$ cat config.mk
export PLATFORM = asap7
export DESIGN_NAME = mem_access_stage
export DESIGN_NICKNAME = d
export VERILOG_FILES = /design/src/rtl/mem_access_stage.sv
export SDC_FILE = /design/constraint.sdc
export NUM_CORES = 1
export LEC_CHECK = 0
export BUFFER_PORTS_ARGS = -buffer_cell BUFx2_ASAP7_75t_R
export CAP_MARGIN = 20
export CORE_MARGIN = 1
export CORE_UTILIZATION = 28
export CORNER = TC
export DETAILED_ROUTE_END_ITERATION = 7
export PLACE_DENSITY_LB_ADDON = 0.05
export SYNTH_ARGS = -nofsm -noshare
export SYNTH_HDL_FRONTEND = slang
export SYNTH_SLANG_ARGS = --single-unit
$ cat constraint.sdc
# times in ps, capacitances in fF
create_clock -name clk -period 1580 [get_ports clk]
set_input_delay 158 -clock clk [delete_from_list [all_inputs] [get_ports clk]]
set_output_delay 158 -clock clk [all_outputs]
set_load 1 [all_outputs]
$ cat src/rtl/mem_access_stage.sv
// mem_access_stage -- MEM stage of the integer pipeline with the MEM/WB register.
//
// Non-memory ops move into MEM/WB in one cycle. A load or store latches its
// address, byte enables and store data at the IDLE edge and moves to REQ.
// In REQ the stage holds dm_req until dm_ack. On the ack edge, MEM/WB
// captures the load result or the store address.
//
// Optional feature: define MEMWB_MISALIGN_CHK_EN to trap misaligned half/word
// accesses. Such an access gets no memory request. It retires in one cycle
// with rf write suppressed and misalign pulsed. When the macro is undefined,
// misalign is tied low and the low address bits that the access size does not
// use are ignored.
//
// Ports
//   clk, rst             clock, asynchronous active-high reset
//   ex_valid             EX/MEM holds a valid instruction
//   ex_alu_c[31:0]       ALU result / byte address
//   ex_rd[4:0]           destination register
//   ex_store_data[31:0]  store data
//   ex_rf_wr             register-write control
//   ex_mem_rd            load control
//   ex_mem_wr            store control (wins if both are set)
//   ex_size[1:0]         00 byte, 01 half, 1x word
//   ex_unsigned          zero-extend loads
//   dm_req, dm_we        data-memory request / write enable
//   dm_addr[31:0]        word-aligned address
//   dm_wdata[31:0]       lane-replicated store data
//   dm_be[3:0]           byte enables
//   dm_rdata[31:0]       read data
//   dm_ack               completion, sampled in REQ only
//   stall                hold upstream pipeline registers
//   wb_valid, wb_rf_wr   MEM/WB valid and register write
//   wb_rd[4:0]           MEM/WB destination register
//   wb_data[31:0]        MEM/WB data
//   misalign             one-cycle misaligned-access flag
module mem_access_stage (
  input  logic        clk,
  input  logic        rst,
  input  logic        ex_valid,
  input  logic [31:0] ex_alu_c,
  input  logic [4:0]  ex_rd,
  input  logic [31:0] ex_store_data,
  input  logic        ex_rf_wr,
  input  logic        ex_mem_rd,
  input  logic        ex_mem_wr,
  input  logic [1:0]  ex_size,
  input  logic        ex_unsigned,
  output logic        dm_req,
  output logic        dm_we,
  output logic [31:0] dm_addr,
  output logic [31:0] dm_wdata,
  output logic [3:0]  dm_be,
  input  logic [31:0] dm_rdata,
  input  logic        dm_ack,
  output logic        stall,
  output logic        wb_valid,
  output logic        wb_rf_wr,
  output logic [4:0]  wb_rd,
  output logic [31:0] wb_data,
  output logic        misalign
);

  typedef enum logic {S_IDLE, S_REQ} state_t;

  state_t      state_q, state_d;
  logic        dm_we_q, dm_we_d;
  logic [31:0] dm_addr_q, dm_addr_d;
  logic [31:0] dm_wdata_q, dm_wdata_d;
  logic [3:0]  dm_be_q, dm_be_d;
  logic [4:0]  lat_rd_q, lat_rd_d;
  logic        lat_rf_wr_q, lat_rf_wr_d;
  logic [1:0]  lat_size_q, lat_size_d;
  logic        lat_uns_q, lat_uns_d;
  logic [1:0]  lat_lo_q, lat_lo_d;
  logic        wb_valid_q, wb_valid_d;
  logic        wb_rf_wr_q, wb_rf_wr_d;
  logic [4:0]  wb_rd_q, wb_rd_d;
  logic [31:0] wb_data_q, wb_data_d;
  logic        stall_c;
  logic        mem_op_c;
  logic        mis_c;

  // Byte enables for an access of the given size at the given low address bits.
  function automatic logic [3:0] byte_en(input logic [1:0] size, input logic [1:0] lo);
    logic [3:0] be;
    case (size)
      2'b00:   be = 4'b0001 << lo;
      2'b01:   be = lo[1] ? 4'b1100 : 4'b0011;
      default: be = 4'b1111;
    endcase
    return be;
  endfunction

  // Store data replicated across every lane so the enabled lane carries it.
  function automatic logic [31:0] store_lanes(input logic [1:0] size, input logic [31:0] data);
    logic [31:0] w;
    case (size)
      2'b00:   w = {4{data[7:0]}};
      2'b01:   w = {2{data[15:0]}};
      default: w = data;
    endcase
    return w;
  endfunction

  // Lane select plus sign/zero extension of the returned read word.
  function automatic logic [31:0] load_extract(input logic [31:0] rdata, input logic [1:0] size,
                                               input logic [1:0] lo, input logic uns);
    logic [7:0]  b;
    logic [15:0] h;
    logic [31:0] r;
    case (lo)
      2'd0:    b = rdata[7:0];
      2'd1:    b = rdata[15:8];
      2'd2:    b = rdata[23:16];
      default: b = rdata[31:24];
    endcase
    h = lo[1] ? rdata[31:16] : rdata[15:0];
    case (size)
      2'b00:   r = uns ? {24'h0, b} : {{24{b[7]}}, b};
      2'b01:   r = uns ? {16'h0, h} : {{16{h[15]}}, h};
      default: r = rdata;
    endcase
    return r;
  endfunction

`ifdef MEMWB_MISALIGN_CHK_EN
  function automatic logic is_misaligned(input logic [1:0] size, input logic [1:0] lo);
    logic m;
    case (size)
      2'b00:   m = 1'b0;
      2'b01:   m = lo[0];
      default: m = |lo;
    endcase
    return m;
  endfunction

  assign mis_c = is_misaligned(ex_size, ex_alu_c[1:0]);
`else
  assign mis_c = 1'b0;
`endif

  assign mem_op_c = ex_mem_rd | ex_mem_wr;

  always_comb begin
    state_d     = state_q;
    dm_we_d     = dm_we_q;
    dm_addr_d   = dm_addr_q;
    dm_wdata_d  = dm_wdata_q;
    dm_be_d     = dm_be_q;
    lat_rd_d    = lat_rd_q;
    lat_rf_wr_d = lat_rf_wr_q;
    lat_size_d  = lat_size_q;
    lat_uns_d   = lat_uns_q;
    lat_lo_d    = lat_lo_q;
    wb_valid_d  = 1'b0;
    wb_rf_wr_d  = 1'b0;
    wb_rd_d     = wb_rd_q;
    wb_data_d   = wb_data_q;
    stall_c     = 1'b0;

    case (state_q)
      S_IDLE: begin
        if (ex_valid) begin
          if (mem_op_c && mis_c) begin
            // Trapped access: retire now, no memory traffic, no register write.
            wb_valid_d = 1'b1;
            wb_rd_d    = ex_rd;
            wb_data_d  = ex_alu_c;
          end else if (mem_op_c) begin
            stall_c     = 1'b1;
            dm_we_d     = ex_mem_wr;
            dm_addr_d   = {ex_alu_c[31:2], 2'b00};
            dm_be_d     = byte_en(ex_size, ex_alu_c[1:0]);
            dm_wdata_d  = store_lanes(ex_size, ex_store_data);
            lat_rd_d    = ex_rd;
            lat_rf_wr_d = ex_rf_wr;
            lat_size_d  = ex_size;
            lat_uns_d   = ex_unsigned;
            lat_lo_d    = ex_alu_c[1:0];
            state_d     = S_REQ;
          end else begin
            wb_valid_d = 1'b1;
            wb_rf_wr_d = ex_rf_wr & (|ex_rd);
            wb_rd_d    = ex_rd;
            wb_data_d  = ex_alu_c;
          end
        end
      end
      S_REQ: begin
        stall_c = ~dm_ack;
        if (dm_ack) begin
          wb_valid_d = 1'b1;
          wb_rd_d    = lat_rd_q;
          if (dm_we_q) begin
            wb_rf_wr_d = 1'b0;
            wb_data_d  = {dm_addr_q[31:2], lat_lo_q};
          end else begin
            wb_rf_wr_d = lat_rf_wr_q & (|lat_rd_q);
            wb_data_d  = load_extract(dm_rdata, lat_size_q, lat_lo_q, lat_uns_q);
          end
          state_d = S_IDLE;
        end
      end
      default: state_d = S_IDLE;
    endcase
  end

  // MEM -> MEM/WB register boundary
  always_ff @(posedge clk or posedge rst) begin
    if (rst) begin
      state_q     <= S_IDLE;
      dm_we_q     <= 1'b0;
      dm_addr_q   <= 32'h0;
      dm_wdata_q  <= 32'h0;
      dm_be_q     <= 4'h0;
      lat_rd_q    <= 5'h0;
      lat_rf_wr_q <= 1'b0;
      lat_size_q  <= 2'b00;
      lat_uns_q   <= 1'b0;
      lat_lo_q    <= 2'b00;
      wb_valid_q  <= 1'b0;
      wb_rf_wr_q  <= 1'b0;
      wb_rd_q     <= 5'h0;
      wb_data_q   <= 32'h0;
    end else begin
      state_q     <= state_d;
      dm_we_q     <= dm_we_d;
      dm_addr_q   <= dm_addr_d;
      dm_wdata_q  <= dm_wdata_d;
      dm_be_q     <= dm_be_d;
      lat_rd_q    <= lat_rd_d;
      lat_rf_wr_q <= lat_rf_wr_d;
      lat_size_q  <= lat_size_d;
      lat_uns_q   <= lat_uns_d;
      lat_lo_q    <= lat_lo_d;
      wb_valid_q  <= wb_valid_d;
      wb_rf_wr_q  <= wb_rf_wr_d;
      wb_rd_q     <= wb_rd_d;
      wb_data_q   <= wb_data_d;
    end
  end

`ifdef MEMWB_MISALIGN_CHK_EN
  logic misalign_q, misalign_d;

  assign misalign_d = (state_q == S_IDLE) & ex_valid & mem_op_c & mis_c;

  always_ff @(posedge clk or posedge rst) begin
    if (rst) misalign_q <= 1'b0;
    else     misalign_q <= misalign_d;
  end

  assign misalign = misalign_q;
`else
  assign misalign = 1'b0;
`endif

  // stall is combinational from the EX inputs, so gate it while reset is held.
  assign stall    = stall_c & ~rst;
  assign dm_req   = (state_q == S_REQ);
  assign dm_we    = dm_we_q;
  assign dm_addr  = dm_addr_q;
  assign dm_wdata = dm_wdata_q;
  assign dm_be    = dm_be_q;
  assign wb_valid = wb_valid_q;
  assign wb_rf_wr = wb_rf_wr_q;
  assign wb_rd    = wb_rd_q;
  assign wb_data  = wb_data_q;

endmodule
==> results by group, run 1 <==
Synthesis
  • Yosys cell types: 34
  • Area share of fa/ha/maj cells after synthesis: 0%
  • Count leader, synth: INVx1
  • Top cell type's share of synthesized area: 43.16%
  • Yosys top cell by area: DFFASRHQNx1
  • Synth warn: 1
  • Simple-gate share of the synthesized area: 13.72%
  • Leading post-synthesis cells by cell area: DFFASRHQNx1 43%, OA21x2 8.2%, INVx1 5.6%, AO21x1 4.4%, BUFx2 3.7%
  • Cells after Synth: 755
  • Mapped Area: 103.6 µm²
  • Compound-gate portion of the synthesized area: 32.42%
  • Yosys reg bits: 118
  • Commonest cells in the netlist: 132 x INVx1, 118 x DFFASRHQNx1, 83 x OA21x2, 53 x BUFx2, 52 x AO21x1
  • Largest family of logic cells by synthesized area: compound AO/OA/AOI/OAI gates
  • Ys flop type: DFFASRHQNx1
  • Syn Area/Cell: 0.1373 µm²
  • Seq/Total Area, Yosys: 43.16%
  • Ys async rst share: 100.0%
  • XOR/XNOR share of the synthesized area: 0%

Routing
  • Detailed Route Iter0 Violations: 163
  • Drt total wl: 3260 µm
  • TritonRoute pass-1 iters: 4
  • Antenna-violating nets left: 0
  • Vias/cell: 6.888
  • Routed vias: 8,327
  • WL/cell: 2.696 µm
  • # DRC: 0

Power
  • Final Power: 0.3727 mW
  • Pwr dens: 2864 mW/mm²
  • Lkg Pwr: 89.19 nW
  • VDD IR-drop max: 0.7600 mV

Placed design
  • Gp weighted congestion: 0.5578
  • Final HPWL DP: 2314 µm
  • PortBufs: 218

Die
  • Die Ht: 21.24 µm
  • Die X: 21.24 µm
  • Row cnt: 70
  • I/O Pins: 222
  • Die area: 451.1 µm²
  • Initial Utilization: 28.61%
  • Core area: 362.3 µm²

Critical path
  • Reg2Reg Depth: 5
  • CP max FO: 50
  • Crit. Startpoint: dm_req
  • R2R Path Start: dm_req
  • Startpoint types: register
  • Critical Setup Path Class: register to primary output
  • CP endpoint: stall
  • Worst EP required: 1422 ps
  • CP endpoint kind: primary output
  • CP Data Arrival Time: 419 ps
  • R2R setup slack: 1135 ps
  • Worst r2r dst: dm_addr[22]

CTS
  • Clk buf depth: 2
  • TritonCTS Buffers: 17
  • Worst-path clk slew: 14 ps
  • Hold_buf cts: 0
  • CTS root buffer: BUFx4
  • Clk sinks: 118
  • H-tree depth: 4
  • Postcts setup bufs: 0
  • Clk Latency, worst-skew pair: 86 ps
  • Cts repair resizes: 0
  • TritonCTS clock tree: done

Global route
  • GR Util All Layers: 8.696%
  • Gr ovfl total: 0
  • Largest net degree at the start of global routing: 81
  • First-pass GRT wire length: 4736 µm
  • Vias in the first global route: 7,664

STA
  • Slew @ Worst Pin: 247.8 ps
  • Slew headroom: 22.56%
  • Max Clk Rate: 1733 MHz
  • Minimum clock period: 577.1 ps
  • Total negative setup slack: 0 ps
  • RSZ-0062 raised after global routing: false
  • Fin crit share: 36.52%
  • Setup Viol. Count Final: 0
  • Hold Fails Final Rpt: 0
  • Clock skew: 5.406 ps
  • Final Slew Violations: 0

Cells and area
  • Share of layout cells above drive strength 1: 44.71%
  • Ant diodes: 0
  • Area growth, synth to finish: 25.56%
  • Nets@finish: 1,167
  • Fillers: 1,906

Job
  • Maxcap violations: 0

Outcome
  • Status: completed

Hold path
  • Hold WC Path Type: register to register
==> how the worst min path moves through the flow <==
stage            startpoint           end  slack, ps  cells after the start
3_3_place_gp       dm_be[2]      dm_be[2]         59                      1
6_report           dm_be[0]      dm_be[0]         58                      1
5_1_grt        dm_wdata[22]  dm_wdata[22]         60                      1
4_1_cts        dm_wdata[20]  dm_wdata[20]         59                      1
3_5_place_dp   dm_wdata[20]  dm_wdata[20]         58                      1
2_1_floorplan  dm_wdata[16]  dm_wdata[16]         56                      1
==> power by group <==
| part | internal, mW | switching, mW |
|---|---|---|
| clock | 0.0695 | 0.0384 |
| combinational | 0.0679 | 0.0690 |
| sequential | 0.114 | 0.0135 |
| total | 0.252 | 0.121 |
==> layer usage <==
layer	wire [µm]	share of wire, %	vias up	track usage, %
M1	-	-	3064	-
M2	1304	40	4696	19.11
M3	1541	47	450	16.88
M4	285	8.7	117	4.024
M5	129	4.0	0	2.643
M6	0	0	0	0
M7	0	0	-	0
==> worst max-delay path, stage by stage (launching register included) <==
cell and delay [ps]:
DFFASRHQNx1 62, BUFx3 66, AND2x2 44, OA21x2 79
AO21x1 39, AND2x2 21, BUFx2 19
==> sequential cells by signal (all words and copies together) (netlist names), 2 cells and up <==
name        flops
dm_wdata       32
wb_data        32
wb_rd           5
lat_lo_q        2
dm_addr        30
dm_be           4
lat_size_q      2
lat_rd_q        5
==> metrics by stage <==
stage	setup WS (ps)	instances	cell area (µm²)	hold WS (ps)	util (%)
4_1_cts	978.8	1209	130.1	58.59	35.92
2_1_floorplan	844.5	874	108.9	56.03	-
6_report	1003	1209	130.1	58.09	35.92
3_3_place_gp	1057	1177	124.5	58.56	34.37
3_5_place_dp	1054	1177	124.5	57.90	34.37
5_1_grt	977.3	1209	130.1	60.00	35.92
==> cell usage in the layout, fill, tap and decap left out, drive strengths merged, types with 31 or more instances in the layout <==
master,netlist,layout
OA211,32,32
BUF,61,253
TIEHI,1,118
DFFASRHQN,118,118
OA21,83,83
AO21,52,52
INV,137,140
NAND2,40,40
OR2,38,38
AO22,37,37
OR3,31,31
==> cell families (layout without fill, tap and decap cells) <==
family,Yosys count,count (layout)
other,2,121
AND/OR/NAND/NOR,161,161
AO/OA/AOI/OAI,276,276
flip-flops,118,118
buffers and inverters,198,393
==> area by class of cell <==
cell class | count | area, µm² | area share (%)
Inverter | 137 | 6.124 | 4.705
Tie cell | 121 | 5.293 | 4.067
Tap cell | 140 | 4.082 | 3.137
Sequential cell | 118 | 44.73 | 34.37
Timing Repair Buffer | 224 | 16.48 | 12.66
Clock inverter | 3 | 0.2479 | 0.1905
Clock buffer | 29 | 5.365 | 4.123
Multi-Input combinational cell | 437 | 47.82 | 36.75
(Power assumes the default switching activity.)
==> run 2: changes to the inputs <==
==> constraint.sdc (replaced) <==
# times in ps, capacitances in fF
create_clock -name clk -period 560 [get_ports clk]
set_input_delay 56 -clock clk [delete_from_list [all_inputs] [get_ports clk]]
set_output_delay 56 -clock clk [all_outputs]
set_load 1 [all_outputs]
==> results by group, run 2 (synthesis results as in run 1) <==
Routing
  • Vias/cell: 6.935
  • # DRC: 0
  • WL/cell: 2.694 µm
  • TritonRoute pass-1 iters: 4
  • Detailed Route Iter0 Violations: 132
  • Routed vias: 8,474
  • Antenna-violating nets left: 0
  • Drt total wl: 3292 µm

Cells and area
  • Commonest non-fill, non-tap cells in the layout: 230 x BUFx2, 131 x INVx1, 118 x DFFASRHQNx1, 118 x TIEHIx1, 83 x OA21x2
  • Nets@finish: 1,180
  • Share of layout cells above drive strength 1: 45.38%
  • Ant diodes: 0
  • Fin area: 131.3 µm²
  • Fillers: 1,897
  • Most common cell after layout, fill and taps aside: BUFx2
  • Fin util: 36.23%
  • Area growth, synth to finish: 26.64%

Outcome
  • Status: completed

STA
  • Total negative setup slack: 0 ps
  • Final Hold Slack: 7.858 ps
  • Hold Fails Final Rpt: 0
  • Max Clk Rate: 2298 MHz
  • Clock skew: 6.079 ps
  • Setup Viol. Count Final: 0
  • Final Slew Violations: 0
  • Setup ws final: 124.8 ps
  • Slew headroom: 25.42%
  • Slew @ Worst Pin: 238.7 ps
  • RSZ-0062 raised after global routing: false
  • Fin crit share: 77.71%
  • Minimum clock period: 435.2 ps

Power
  • Internal power: 0.7176 mW
  • Clock network fraction of design power: 29.2%
  • Lkg Pwr: 90.41 nW
  • VDD IR-drop max: 2.315 mV
  • Flop pwr share: 34.1%
  • Combinational power share: 36.7%
  • Pwr dens: 8067 mW/mm²
  • Switching share of total power: 32.23%
  • Psw: 0.3412 mW

Die
  • Row cnt: 70
  • I/O Pins: 222
  • Die X: 21.24 µm
  • Die area: 451.1 µm²
  • Initial Utilization: 28.61%
  • Die Ht: 21.24 µm
  • Core area: 362.3 µm²

CTS
  • CTS root buffer: BUFx4
  • H-tree depth: 4
  • Clk Latency, worst-skew pair: 86 ps
  • TritonCTS clock tree: done
  • Worst-path clk slew: 14 ps
  • Clk buf depth: 2
  • TritonCTS Buffers: 17
  • Clk sinks: 118

Placed design
  • Cell Area, Placed: 124.7 µm²
  • Gp weighted congestion: 0.5614
  • Final HPWL DP: 2350 µm
  • PortBufs: 218
  • Place WS: 113.3 ps

Critical path
  • Critical path's largest stage delay: 111 ps
  • CP Data Arrival Time: 512 ps
  • WP buf/inv: 2
  • Startpoint types: register
  • Worst-path cell chain: BUFx3, OA21x2, INVx3, OA211x2, AO22x2
  • Kind of cell adding the most delay to the critical path: compound AO/OA/AOI/OAI gates
  • Critical Setup Path Class: register to register
  • CP endpoint kind: register
  • Critical-path top delay cell: OA21x2
  • Worst EP required: 636 ps
  • CP max FO: 49

Global route
  • Gr ovfl total: 0
  • Vias in the first global route: 7,903
  • Largest net degree at the start of global routing: 52
  • GR Util All Layers: 8.773%
  • First-pass GRT wire length: 4780 µm

Job
  • Maxcap violations: 0

Hold path
  • Hold WC Path Type: input port to register
==> run 2: per-stage QoR <==
| stage | std cells | total power [mW] |
|---|---|---|
| floorplan | 874 | 0.6391 |
| global placement | 1179 | 0.7589 |
| detailed placement | 1179 | 0.7586 |
| CTS | 1221 | 1.070 |
| global route | 1222 | 1.101 |
| finish | 1222 | 1.059 |
==> run 2: worst paths after layout <==
| kind | from | end | slack, ps | cells past startpoint |
|---|---|---|---|---|
| setup reg to reg | dm_req | wb_data[21] | 125 | 5 |
| hold / removal | ex_alu_c[10] | wb_data[10] | 8 | 3 |
| setup / recovery | dm_req | wb_data[21] | 125 | 5 |
| max in group asynchronous | rst | wb_data[10] | 396 | 5 |
| hold reg to reg | dm_wdata[22] | dm_wdata[22] | 58 | 1 |
| min in group asynchronous | rst | dm_wdata[11] | 22 | 4 |
==> run 2: repair_timing <==
action,in CTS,in global routing
setup buffers,0,0
hold endpoints to repair,40,1
hold buffers,10,1
resized for setup,0,0
==> run 2: cell type report <==
cell class / instances / area [µm²] / share of cell area, %
clock buffers: 29 / 5.511 / 4.199
clock inverters: 3 / 0.2479 / 0.1888
inverters: 137 / 6.124 / 4.665
multi-input cells: 437 / 47.82 / 36.43
flip-flops and latches: 118 / 44.73 / 34.08
well taps: 140 / 4.082 / 3.110
tie cells: 121 / 5.293 / 4.032
repair buffers: 237 / 17.45 / 13.30
==> run 2: worst reg2reg max path: stages (launching register included) <==
cell         delay, ps
DFFASRHQNx1         66
BUFx3               64
OA21x2             115
INVx3               83
OA211x2             74
AO22x2              26
==> run 2: power groups by stage <==
stage	Sequential, mW	Clock, mW	Combinational (mW)
2_1_floorplan	0.355	0	0.285
3_3_place_gp	0.366	0	0.393
6_report	0.361	0.309	0.389
5_1_grt	0.365	0.323	0.414
3_5_place_dp	0.365	0	0.393
4_1_cts	0.362	0.313	0.395
==> run 2: routing by layer <==
layer	share of wire (%)	vias to the layer above	track usage, %	wire, µm
M1	-	3090	-	-
M2	40	4817	19.25	1329
M3	48	439	17.40	1574
M4	8.0	128	3.535	264
M5	3.8	0	2.768	124
M6	0	0	0	0
M7	0	-	0	0
==> run 3: changes to the inputs <==
--- a/config.mk
+++ b/config.mk
@@ -5,6 +5,7 @@
 export SDC_FILE = /design/constraint.sdc
 export NUM_CORES = 1
 export LEC_CHECK = 0
+export ABC_AREA = 1
 export BUFFER_PORTS_ARGS = -buffer_cell BUFx2_ASAP7_75t_R
 export CAP_MARGIN = 20
 export CORE_MARGIN = 1
==> constraint.sdc (replaced) <==
# times in ps, capacitances in fF
create_clock -name clk -period 370 [get_ports clk]
set_input_delay 37 -clock clk [delete_from_list [all_inputs] [get_ports clk]]
set_output_delay 37 -clock clk [all_outputs]
set_load 1 [all_outputs]
==> results by group, run 3 <==
Outcome
  • Status: completed

Synthesis
  • Synth warn: 1
  • Syn Area/Cell: 0.1329 µm²
  • Top cell type's share of synthesized area: 42.71%
  • Leading post-synthesis cells by cell area: DFFASRHQNx1 43%, AO21x1 8.9%, OAI21x1 7.6%, NOR2x1 6.8%, NAND2x1 6.7%
  • Ys async rst share: 100.0%
  • Yosys cell types: 30
  • Cells after Synth: 788
  • Ys flop type: DFFASRHQNx1
  • Seq/Total Area, Yosys: 42.71%
  • Count leader, synth: INVx1
  • Yosys reg bits: 118
  • Yosys top cell by area: DFFASRHQNx1
  • Mapped Area: 104.7 µm²
  • Commonest cells in the netlist: 128 x INVx1, 118 x DFFASRHQNx1, 107 x AO21x1, 82 x NOR2x1, 80 x NAND2x1

Critical path
  • Critical Setup Path Class: register to register
  • Crit. Startpoint: dm_req
  • CP max FO: 102
  • Worst EP required: 449 ps
  • R2R Path Start: dm_req
  • CP Data Arrival Time: 433 ps
  • Startpoint types: register
  • R2R setup slack: 16 ps
  • Reg2Reg Depth: 6
  • Worst r2r dst: dm_wdata[21]
  • CP endpoint kind: register

Cells and area
  • Nets@finish: 1,398
  • Post-Layout Cell Count: 1,442
  • Area growth, synth to finish: 39.52%
  • Fillers: 2,034
  • Commonest non-fill, non-tap cells in the layout: 393 x BUFx2, 124 x INVx1, 118 x DFFASRHQNx1, 118 x TIEHIx1, 106 x AO21x1
  • Ant diodes: 0
  • Most common cell after layout, fill and taps aside: BUFx2
  • Fin util: 39.54%
  • Share of layout cells above drive strength 1: 37.23%

Die
  • Row cnt: 71
  • Die area: 455.4 µm²
  • I/O Pins: 222
  • Initial Utilization: 28.34%
  • Die X: 21.34 µm
  • Core area: 369.6 µm²
  • Die Ht: 21.34 µm

Global route
  • First-pass GRT wire length: 4967 µm
  • GR Util All Layers: 8.860%
  • Gr ovfl total: 0
  • Largest net degree at the start of global routing: 103
  • Vias in the first global route: 8,857

CTS
  • H-tree depth: 4
  • Clk buf depth: 2
  • Clk sinks: 118
  • TritonCTS clock tree: done
  • Worst-path clk slew: 15 ps
  • CTS root buffer: BUFx4
  • TritonCTS Buffers: 17
  • Clk Latency, worst-skew pair: 86 ps

Placed design
  • Place WS: 45.41 ps
  • PortBufs: 218
  • Final HPWL DP: 2370 µm
  • Placed Cells: 1,234
  • Gp weighted congestion: 0.5558

Routing
  • TritonRoute pass-1 iters: 4
  • # DRC: 0
  • Drt total wl: 3290 µm
  • Vias/cell: 6.286
  • Detailed Route Iter0 Violations: 181
  • WL/cell: 2.282 µm
  • Routed vias: 9,065
  • Antenna-violating nets left: 0

STA
  • Clock skew: 4.825 ps
  • Minimum clock period: 353.8 ps
  • Fin crit share: 95.63%
  • Total negative setup slack: 0 ps
  • Slew headroom: 39.17%
  • Hold Fails Final Rpt: 0
  • Max Clk Rate: 2826 MHz
  • Slew @ Worst Pin: 194.7 ps
  • Setup ws final: 16.18 ps
  • Final Slew Violations: 0
  • Setup Viol. Count Final: 0
  • RSZ-0062 raised after global routing: false

Hold path
  • WHS Endpoint: dm_be[0]
  • Hold Crit Start: ex_alu_c[0]
  • Hold path cells: 4
  • Hold WC Path Type: input port to register

Power
  • Lkg Pwr: 96.74 nW
  • Pwr dens: 11,520 mW/mm²
  • VDD IR-drop max: 2.991 mV

Job
  • Maxcap violations: 0
run 3: changes by cell type in the layout (fill, tap and decap cells not counted), moves of 32 or more:
cell and change:
NOR2x1 +81, OA21x2 -71, NAND2x1 +40, OAI21x1 +66, BUFx2 +163, OR2x2 -37, OA211x2 -32, AO21x1 +54
run 3: how the worst max path moves through the flow:
| stage | to | slack (ps) | cells after the start |
|---|---|---|---|
| finish | dm_wdata[21] | 16 | 6 |
| floorplan | stall | 70 | 2 |
| global placement | wb_data[9] | 47 | 8 |
| detailed placement | wb_data[10] | 45 | 8 |
| global route | dm_wdata[21] | 3 | 6 |
| CTS | stall | 9 | 6 |
run 3: power by group:
group          switching (mW)  internal [mW]
clock                   0.174          0.262
sequential             0.0680          0.471
combinational           0.391          0.317
total                   0.632           1.05
run 3: routing by layer:
layer | GRT usage [%] | routed length [µm]
M7 | 0 | 0
M6 | 0 | 0
M5 | 2.886 | 132
M4 | 3.113 | 254
M3 | 16.77 | 1512
M2 | 20.78 | 1390
run 3: repair_timing:
item | 4_1_cts | 5_1_grt
gates resized for setup | 1 | 2
endpoints found under the setup margin | 1 | 1
hold buffers | 174 | 1
pin swaps | 0 | 0
setup buffers | 0 | 1
endpoints found under the hold margin | 124 | 1
run 3: final cells by class:
class                      count  area [µm²]  share of cell area (%)
tap                          142       4.141                   2.834
tie                          121       5.293                   3.622
inverter                     131       5.876                   4.021
clock buffer                  23       4.534                   3.103
sequential                   118       44.73                   30.61
clock inverter                 9      0.7436                  0.5089
timing repair buffer         417       31.11                   21.29
multi-input combinational    481       49.69                   34.01
run 3: per-stage QoR:
step | instance area [µm²] | power [mW] | hold WS, ps
after floorplan | 109.9 | 1.023 | 34.88
after CTS | 145.9 | 1.701 | 0.09142
final | 146.1 | 1.683 | 4.302
after global routing | 146.1 | 1.758 | 0.8284
after detailed placement | 128.0 | 1.224 | 43.27
after global placement | 128.0 | 1.226 | 42.77
run 3: cell families after synthesis:
family	synth area share [%]
flip-flops	42.71
AND/OR/NAND/NOR	18.93
buffers and inverters	9.773
AO/OA/AOI/OAI	28.50
other	0.08353
run 3: critical path, stage by stage (launching register included):
cell and delay (ps):
DFFASRHQNx1 78, NAND2x1 26, NOR2x1 26, BUFx10 48, AND2x2 65, AO221x1 35
BUFx2 19
